<file path="src/rtl/half_adder_bank.sv">
// Bank of WIDTH independent half adders with a registered result copy and a
// saturating carry-event counter. Define HALF_ADDER_BANK_PARITY_EN to add Parity_q.
module half_adder_bank #(
  parameter int unsigned WIDTH = 1,
  parameter int unsigned CNT_W = 16
) (
  input  logic             clk,
  input  logic             rst,
  input  logic [WIDTH-1:0] A,
  input  logic [WIDTH-1:0] B,
  input  logic             In_valid,
  output logic [WIDTH-1:0] Sum,
  output logic [WIDTH-1:0] Carry,
  output logic [WIDTH-1:0] Sum_q,
  output logic [WIDTH-1:0] Carry_q,
  output logic             Out_valid,
  output logic [CNT_W-1:0] Carry_cnt
`ifdef HALF_ADDER_BANK_PARITY_EN
  ,
  output logic             Parity_q
`endif
);

  localparam int unsigned PC_W  = $clog2(WIDTH + 1);
  localparam int unsigned ACC_W = ((CNT_W > PC_W) ? CNT_W : PC_W) + 1;
  localparam logic [CNT_W-1:0] CNT_MAX = '1;

  logic [PC_W-1:0]  carry_pop;
  logic [ACC_W-1:0] cnt_acc;
  logic [CNT_W-1:0] cnt_next;

  assign Sum   = A ^ B;
  assign Carry = A & B;

  // Number of lanes producing a carry this beat
  always_comb begin
    carry_pop = '0;
    for (int i = 0; i < int'(WIDTH); i++) begin
      carry_pop = carry_pop + PC_W'(Carry[i]);
    end
  end

  // One extra accumulator bit lets overflow be detected before clamping
  always_comb begin
    cnt_acc  = ACC_W'(Carry_cnt) + ACC_W'(carry_pop);
    cnt_next = (cnt_acc > ACC_W'(CNT_MAX)) ? CNT_MAX : cnt_acc[CNT_W-1:0];
  end

  always_ff @(posedge clk) begin
    if (rst) begin
      Sum_q     <= '0;
      Carry_q   <= '0;
      Out_valid <= 1'b0;
      Carry_cnt <= '0;
    end else begin
      Out_valid <= In_valid;
      if (In_valid) begin
        Sum_q     <= Sum;
        Carry_q   <= Carry;
        Carry_cnt <= cnt_next;
      end
    end
  end

`ifdef HALF_ADDER_BANK_PARITY_EN
  always_ff @(posedge clk) begin
    if (rst) begin
      Parity_q <= 1'b0;
    end else if (In_valid) begin
      Parity_q <= ^{Sum, Carry};
    end
  end
`endif

endmodule

</file>
<file path="config.mk">
export PLATFORM = asap7
export DESIGN_NAME = half_adder_bank
export DESIGN_NICKNAME = d
export VERILOG_FILES = /design/src/rtl/half_adder_bank.sv
export SDC_FILE = /design/constraint.sdc
export NUM_CORES = 1
export LEC_CHECK = 0
export ABC_AREA = 1
export BUFFER_PORTS_ARGS = -buffer_cell BUFx4_ASAP7_75t_R
export CAP_MARGIN = 20
export CORE_UTILIZATION = 59
export CORNER = BC
export DETAILED_ROUTE_END_ITERATION = 12
export GPL_TIMING_DRIVEN = 1
export PLACE_DENSITY = 0.95
export SYNTH_ARGS = -nofsm -noshare
export SYNTH_HDL_FRONTEND = slang
export SYNTH_SLANG_ARGS = --single-unit
</file>
<file path="constraint.sdc">
# times in ps, capacitances in fF
create_clock -name clk -period 470 [get_ports clk]
set_input_delay 70.5 -clock clk [delete_from_list [all_inputs] [get_ports clk]]
set_output_delay 70.5 -clock clk [all_outputs]
set_load 1 [all_outputs]
</file>
==> results.yml, run 1 <==
status:
  outcome: "complete, no violations"
timing:
  finalCritPeriodShare_pct: 43.3
  worst_clock_skew_ps: 3.41
  maxSlewViolCount: 0
  max-slew-margin-rel_pct: 78.3
  max_freq_mhz: 4910
  setup_viol_count_final: 0
  rsz0062_at_grt: "no"
  finalSetupTns_ps: 0
  fin_crit_ps: 204
  whs_ps: 46.9
  tightest_slew_ps: 69.4
  finalHoldViolCount: 0
clock_network:
  clock_latency_ps: 34
  post-cts-setup-buffer-count: 0
  tritoncts: "done"
  cts-htree-levels: 1
  cts_resized: 0
  cts_buffers: 3
  cts_buffer_depth: 2
  clk_pin_slew_ps: 22
  cts_root_buffer: "BUFx2"
  clock-sinks: 19
  cts_hold_buffers: 0
synth:
  netlist_top_cells_count: "23 x INVx1, 19 x DFFHQNx1, 16 x OAI21x1, 13 x NAND2x1, 13 x NOR2x1"
  synth_adder_area_share_pct: 0
  postSynthAreaPerCell_sq_um: 0.128
  yosysTopAreaCellShare_pct: 33.1
  synth.yosys.seq_area_share_pct: 33.1
  async_flop_share_pct: 0
  yosysMostFrequentCell: "INVx1"
  synth_top_area_cell: "DFFHQNx1"
  yosys_most_used_dff: "DFFHQNx1"
  syn_nets: 136
  syn-cell-area_sq_um: 16.7
  synth_comb_area_leader: "simple AND/OR/NAND/NOR gates"
  synth_simple_gate_area_share_pct: 31.5
  yosys_warnings: 1
  synth_cell_types: 28
  synth_compound_area_share_pct: 22.7
  synth-seq-cells: 19
  synth_xor_area_share_pct: 2.00
  synth_cells: 131
  yosys-top-cells-area: "DFFHQNx1 33%, OAI21x1 11%, NAND2x1 6.8%"
critical_path:
  r2r_start: "Carry_cnt[2]"
  worst-path-stages: 3
  worstPathRequired_ps: 400
  cp.arrival_ps: 133
  cpMaxStageDelayCell: "XOR2x2"
  crit_top_cell: "BUFx4"
  path_cells: "BUFx4, XOR2x2, BUFx4"
  slowest_delay_ps: 26
  startpoint_type: "input port"
  crit_end: "Sum"
  ff2ff_path_depth: 7
  startpoint: "B"
  r2r-end: "Carry_cnt[6]"
  reg2reg_setup_slack_ps: 289
  cp_num_buf_inv: 2
  crit_fanout: 3
  path_delay_family: "buffers and inverters"
  crit_type: "input port to primary output"
  endpoint_kind: "primary output"
power:
  fin_total_pwr_mw: 0.104
  p_per_area_nw_per_um2: 5170
  p_leak_nw: 12.3
  peakVddDrop_v: 0.00220
placement:
  io_buffers: 25
  gp_congestion: 0.474
  dp_hpwl_microns: 219
  dp.cells: 191
drt:
  vias: 1090
  wirelength_microns: 273
  dr_wl_m4_microns: 17
  dr.pass1.iters: 2
  dr_wl_m3_microns: 141
  drt_iter0_markers: 11
  m2_length_microns: 96
  wl_per_cell_microns: 1.40
  ant_nets: 0
  via_per_inst: 5.59
  drc: 0
global_routing:
  m2_usage_pct: 12.7
  grt_overflow: 0
  grt_pass1_wl_microns: 463
  use_m4_pct: 2.25
  grt_usage_pct: 6.79
  grt-busiest-layer: "M3"
  grt_start_max_net_pins: 13
  grt_pass1_vias: 1178
  use_m3_pct: 14.6
run:
  max_cap_viol_count: 0
floorplanning:
  io_pins: 26
  die_w_microns: 7.33
  coreArea_sq_um: 27.1
  initial_core_util_pct: 61.7
  die_area_sq_um: 53.7
  die_h_microns: 7.33
  rows: 19
worst_hold_path:
  hold_class: "flop to flop"
finish:
  drive_gt1_share_pct: 34.4
  areaGrowthSynthToFinish_pct: 20.7
  antennaDiodeCount: 0
  layout.cells.non_filler: 195
  nets: 163
## sequential cells by signal, indices dropped and copies added, names as in the netlist
| signal | count |
|---|---|
| Carry_cnt | 16 |
| Carry_q | 1 |
| Out_valid | 1 |
| Sum_q | 1 |
## how the worst min path moves through the flow
stage                  from      endpoint  slack, ps  cells after the start
3_5_place_dp   Carry_cnt[7]  Carry_cnt[7]         46                      3
3_3_place_gp        Carry_q       Carry_q         46                      3
4_1_cts        Carry_cnt[7]  Carry_cnt[7]         47                      3
2_1_floorplan  Carry_cnt[7]  Carry_cnt[7]         46                      3
5_1_grt        Carry_cnt[7]  Carry_cnt[7]         49                      3
6_report       Carry_cnt[7]  Carry_cnt[7]         47                      3
## cells by family after synthesis
| logic type | after synthesis |
|---|---|
| compound gates | 34 |
| xor+xnor | 2 |
| buf+inv | 30 |
| flops | 19 |
| simple gates | 46 |
## tightest hold or removal path, stage by stage, from the launching register on
cell and delay (ps):
DFFHQNx1 39, INVx2 7, AOI21x1 7, OAI21x1 6
## final cells by class
type                            instances  area (sq um)
Tap cell                               38          1.11
Multi-Input combinational cell         82          9.42
Sequential cell                        19          5.54
Clock buffer                            4         0.292
Inverter                               27          1.30
Timing Repair Buffer                   25          2.55
Fill cell                             127          6.94
## where the power goes
part,switching [mW],internal [mW],leakage (nW)
logic,0.00629,0.00578,9.01
clock network,0.0190,0.0114,0.174
registers,0.000584,0.0613,3.12
## metrics by stage
| stage | worst slack, ps | utilization [%] | area, sq um |
|---|---|---|---|
| 2_1_floorplan | 289 | - | 16.7 |
| 3_3_place_gp | 267 | 73.4 | 19.9 |
| 3_5_place_dp | 266 | 73.4 | 19.9 |
| 4_1_cts | 267 | 74.4 | 20.2 |
| 5_1_grt | 266 | 74.4 | 20.2 |
| 6_report | 266 | 74.4 | 20.2 |
## per-layer routing
metal | up-vias | part of all wire, %
M1 | 460 | -
M2 | 573 | 35
M3 | 38 | 52
M4 | 19 | 6.2
M5 | 0 | 6.2
M6 | 0 | 0
M7 | - | 0
## cells in the final DEF, fill, tap and decap left out, types with 3 or more instances in the layout
master and n:
BUFx4 25, INVx1 23, DFFHQNx1 19, OAI21x1 16, NOR2x1 13, NAND2x1 13, AND2x2 6, AO21x1 6
OA21x2 5, AOI21x1 5, BUFx2 4, NAND3x2 3, NOR2x2 3
No activity file was read; power rests on OpenSTA's default activity.
==> run 2: changes to the inputs <==
ABC_AREA = 0   (was 1)
CORE_UTILIZATION = 48   (was 59)
PLACE_DENSITY = 0.87   (was 0.95)
clock period = 170 ps   (was 470 ps; I/O delays follow)
==> run 2 against run 1 <==
Net effect:
- the run now ends with setup timing unresolved
- final cell count increased by 2.6%
- core utilization is 0.090 points higher
- register-to-register slack got worse by 290 ps
- wire length increased by 0.37%
- sequential power grew to 2.8 times the previous value
- global-route usage is 0.42 points lower
- cell area up 2.2%
- highest routed layer unchanged
==> results.yml, run 2 <==
drt:
  wl_per_cell_microns: 1.37
  dr_wl_m3_microns: 133
  m2_length_microns: 113
  wirelength_microns: 274
  ant_nets: 0
  drc: 0
  vias: 1120
  drt_iter0_markers: 23
  dr.pass1.iters: 2
  dr_wl_m4_microns: 17
  via_per_inst: 5.60
global_routing:
  grt_overflow: 0
  grt_start_max_net_pins: 15
  grt_pass1_wl_microns: 478
  grt_pass1_vias: 1125
  grt_usage_pct: 6.37
timing:
  maxSlewViolCount: 0
  rsz0062_at_grt: "yes"
  worst_clock_skew_ps: 3.44
  tightest_slew_ps: 41.0
  finalCritPeriodShare_pct: 103
  max-slew-margin-rel_pct: 87.2
  fin_crit_ps: 175
  finalSetupTns_ps: -30.7
  fin_ws_ps: -4.86
  max_freq_mhz: 5720
  setup_viol_count_final: 12
  finalHoldViolCount: 0
run:
  max_cap_viol_count: 0
floorplanning:
  rows: 19
  die_w_microns: 7.46
  io_pins: 26
  initial_core_util_pct: 51.7
  coreArea_sq_um: 27.7
  die_h_microns: 7.46
  die_area_sq_um: 55.7
finish:
  final_common_cell: "BUFx3"
  largest_reg_flops: 16
  nets: 168
  top_register: "Carry_cnt"
  layout_common_cells: "26 x BUFx3, 25 x BUFx4, 24 x INVx1"
  antennaDiodeCount: 0
  drive_gt1_share_pct: 52.5
  areaGrowthSynthToFinish_pct: 44.2
synth:
  async_flop_share_pct: 0
  synth_top_area_cell: "DFFHQNx1"
  syn-cell-area_sq_um: 14.3
  synth.yosys.seq_area_share_pct: 38.7
  yosys_most_used_dff: "DFFHQNx1"
  synth_cell_types: 27
  postSynthAreaPerCell_sq_um: 0.131
  yosys_warnings: 1
  synth-seq-cells: 19
  syn_nets: 114
  netlist_top_cells_count: "24 x INVx1, 19 x DFFHQNx1, 12 x OAI21x1, 8 x XNOR2x2, 7 x OR3x1"
  yosysTopAreaCellShare_pct: 38.7
  yosys-top-cells-area: "DFFHQNx1 39%, OAI21x1 9.8%, XNOR2x2 9.0%"
  synth_cells: 109
  yosysMostFrequentCell: "INVx1"
power:
  p_per_area_nw_per_um2: 15500
  peakVddDrop_v: 0.00952
  p_leak_nw: 16.4
  fin_total_pwr_mw: 0.320
critical_path:
  crit_fanout: 8
  cp.arrival_ps: 200
  crit_type: "flop to flop"
  startpoint_type: "flop"
  endpoint_kind: "flop"
  r2r_start: "Carry_cnt[4]"
  worstPathRequired_ps: 195
  startpoint: "Carry_cnt[4]"
  ff2ff_path_depth: 5
worst_hold_path:
  hold_class: "input port to flop"
  min_delay_path_depth: 2
  min_from: "rst"
placement:
  gp_congestion: 0.493
  io_buffers: 25
  dp_hpwl_microns: 216
clock_network:
  cts_root_buffer: "BUFx2"
  cts-htree-levels: 1
  clock-sinks: 19
  clock_latency_ps: 35
  tritoncts: "done"
  cts_buffers: 3
  clk_pin_slew_ps: 26
  cts_buffer_depth: 2
status:
  outcome: "complete, but fails checks"
  failed_checks: "setup timing"
## run 2: repair_timing
action | in CTS | in global routing
resized for setup | 1 | 2
setup buffers | 4 | 2
pin swaps | 4 | 4
endpoints found under the setup margin | 10 | 12
cloned | 0 | 0
hold buffers | 0 | 0
## run 2: power breakdown
group / internal (mW) / switching, mW / leakage [nW]
clock: 0.0636 / 0.0553 / 0.359
combinational: 0.0170 / 0.0131 / 12.9
sequential: 0.170 / 0.00107 / 3.12
## run 2: path summary, 6_finish.rpt
| path | end | slack [ps] |
|---|---|---|
| worst max register to register | Carry_cnt[14] | -5 |
| worst min-delay path | Carry_cnt[0] | 10 |
| worst max-delay path | Carry_cnt[14] | -5 |
| worst min register to register | Carry_cnt[15] | 40 |
## run 2: area by class of cell
cell class,instances,area (sq um)
Timing Repair Buffer,54,5.26
Fill cell,146,7.06
Multi-Input combinational cell,61,7.23
Sequential cell,19,5.54
Clock buffer,4,0.452
Tap cell,38,1.11
Inverter,24,1.05
## run 2: cells by family after synthesis
logic type / count (synthesis) / synth area share (%)
AO/OA/AOI/OAI: 20 / 16.6
XOR/XNOR: 9 / 10.1
buffers and inverters: 29 / 10.9
flip-flops: 19 / 38.7
AND/OR/NAND/NOR: 32 / 23.7
## run 2: metal layers
layer	up-vias	track usage [%]	share of wire, %
M1	462	-	-
M2	593	14.0	41
M3	52	12.9	49
M4	13	2.25	6.2
M5	0	1.92	3.3
M6	0	0	0
M7	-	0	0
## run 2: critical path, stage by stage, from the launching register on
cell and delay, ps:
DFFHQNx1 41, OR3x1 25, OR4x2 39, OR5x1 31
XNOR2x2 20, OAI21x1 9
## run 2: stage by stage
| stage | cells | area [sq um] | util [%] | setup WS, ps | hold slack [ps] |
|---|---|---|---|---|---|
| floorplan | 109 | 14.3 | - | -20.5 | 28.5 |
| global placement | 190 | 19.5 | 70.5 | -13.6 | 38.6 |
| detailed placement | 190 | 19.5 | 70.5 | -13.8 | 38.5 |
| CTS | 198 | 20.4 | 73.5 | -8.06 | 10.8 |
| global route | 200 | 20.6 | 74.5 | -10.3 | 9.73 |
| finish | 200 | 20.6 | 74.5 | -4.86 | 10.2 |
==> run 3: changes to the inputs <==
SETUP_SLACK_MARGIN = 10.0   (was default)
==> run 3 against run 2 <==
Net effect:
- the run still ends with setup timing unresolved
- combinational power increased by 3%
- worst setup slack worse by 0.48 ps
- core utilization shrank 1.6 points
- total power shrank 10%
==> results.yml, run 3 (synthesized netlist as in run 2, its figures left out) <==
floorplanning:
  coreArea_sq_um: 27.7
  initial_core_util_pct: 51.7
  rows: 19
  die_h_microns: 7.46
  die_area_sq_um: 55.7
  io_pins: 26
  die_w_microns: 7.46
run:
  max_cap_viol_count: 0
drt:
  wirelength_microns: 273
  drt_iter0_markers: 1
  ant_nets: 0
  dr.pass1.iters: 2
  vias: 1100
  wl_per_cell_microns: 1.38
  via_per_inst: 5.56
  drc: 0
timing:
  finalHoldViolCount: 0
  fin_crit_ps: 175
  tightest_slew_ps: 43.4
  worst_clock_skew_ps: 2.31
  max_freq_mhz: 5700
  fin_ws_ps: -5.34
  rsz0062_at_grt: "yes"
  finalCritPeriodShare_pct: 103
  maxSlewViolCount: 0
  setup_viol_count_final: 11
  max-slew-margin-rel_pct: 86.4
power:
  combPwrFrac_pct: 10.8
  seq_power_share_pct: 59.6
  p_leak_nw: 15.5
  peakVddDrop_v: 0.00871
  p_int_mw: 0.219
  pwr-share-clk_pct: 29.6
  swShare_pct: 23.7
  power.switching_mw: 0.0678
  p_per_area_nw_per_um2: 14200
global_routing:
  grt_overflow: 0
  grt_pass1_vias: 1105
  grt_start_max_net_pins: 15
  grt_usage_pct: 6.35
  grt_pass1_wl_microns: 466
critical_path:
  crit_type: "flop to flop"
  path_delay_family: "simple AND/OR/NAND/NOR gates"
  crit_top_cell: "BUFx3"
  r2r-end: "Carry_cnt[15]"
  ff2ff_path_depth: 6
  path_cells: "OR3x1, BUFx3, OR4x1, BUFx3, OR4x2, AOI21x1"
  startpoint: "Carry_cnt[3]"
  crit_end: "Carry_cnt[15]"
  r2r_start: "Carry_cnt[3]"
  worstPathRequired_ps: 194
  reg2reg_setup_slack_ps: -5
  slowest_delay_ps: 42
  endpoint_kind: "flop"
  crit_fanout: 6
  cp_num_buf_inv: 2
  cp.arrival_ps: 200
  worst-path-stages: 6
  cpMaxStageDelayCell: "DFFHQNx1"
  startpoint_type: "flop"
finish:
  antennaDiodeCount: 0
  drive_gt1_share_pct: 51.9
  areaGrowthSynthToFinish_pct: 41.0
  fin_area_sq_um: 20.2
  fill_cells: 128
  final_common_cell: "BUFx3"
  top_register: "Carry_cnt"
  nets: 166
  layout_common_cells: "26 x BUFx3, 25 x BUFx4, 24 x INVx1"
  largest_reg_flops: 16
worst_hold_path:
  min_from: "rst"
  min_delay_path_depth: 2
  hold_class: "input port to flop"
clock_network:
  clk_pin_slew_ps: 24
  cts_buffer_depth: 2
  cts_hold_buffers: 0
  cts_root_buffer: "BUFx2"
  cts-htree-levels: 1
  clock_latency_ps: 34
  clock-sinks: 19
  cts_buffers: 3
  tritoncts: "done"
placement:
  dp_hpwl_microns: 211
  gp_congestion: 0.491
  io_buffers: 25
  pre_cts_ws_ps: -12.8
  placed_area_sq_um: 19.6
status:
  outcome: "complete, but fails checks"
  failed_checks: "setup timing"
[run 3: cell count changes in the layout (fill, tap and decap cells not counted), sizes merged]
cell / delta
BUF: -2
[run 3: through the flow]
step,total power [mW],hold slack [ps],setup TNS [ps],util (%),std cells
after floorplan,0.193,28.5,-167,-,109
after global placement,0.209,38.1,-81.3,70.8,191
after detailed placement,0.209,39.5,-91.3,70.8,191
after CTS,0.288,11.1,-36.4,72.9,198
after global routing,0.295,10.1,-102,72.9,198
final,0.287,11.4,-49.5,72.9,198
[run 3: worst min path at each step]
stage                                to  slack [ps]
after CTS                 Carry_cnt[14]          11
after detailed placement  Carry_cnt[15]          39
final                     Carry_cnt[10]          11
after global placement    Carry_cnt[15]          38
after floorplan               Out_valid          28
after global routing       Carry_cnt[7]          10
[run 3: cell type report]
cell class / count / area (sq um) / area share [%]
timing repair buffer: 52 / 4.97 / 24.6
sequential: 19 / 5.54 / 27.4
tap: 38 / 1.11 / 5.49
multi-input combinational: 61 / 7.23 / 35.8
clock buffer: 4 / 0.292 / 1.44
inverter: 24 / 1.05 / 5.20
[run 3: worst register-to-register path, stage by stage, from the launching register on]
cell,delay (ps)
DFFHQNx1,42
OR3x1,26
BUFx3,15
OR4x1,25
BUFx3,19
OR4x2,29
AOI21x1,9
[run 3: timing repair]
item	CTS	global route
setup buffers	3	0
endpoints found under the setup margin	13	16
resized for setup	1	0
cloned	0	0
pin swaps	7	2
[run 3: power by group through the flow]
stage	clock network, mW	registers [mW]	logic, mW
after floorplan	0	0.178	0.0148
after global placement	0	0.178	0.0309
after detailed placement	0	0.178	0.0311
after CTS	0.0856	0.171	0.0313
after global routing	0.0918	0.171	0.0322
final	0.0849	0.171	0.0310
[run 3: metal layers]
layer	wire length (microns)	share of wire [%]	track usage, %	vias to the layer above
M7	0	0	0	-
M6	0	0	0	0
M5	9	3.3	2.73	0
M4	17	6.2	1.81	13
M3	139	51	13.5	52
M2	107	39	12.8	577
M1	-	-	-	458
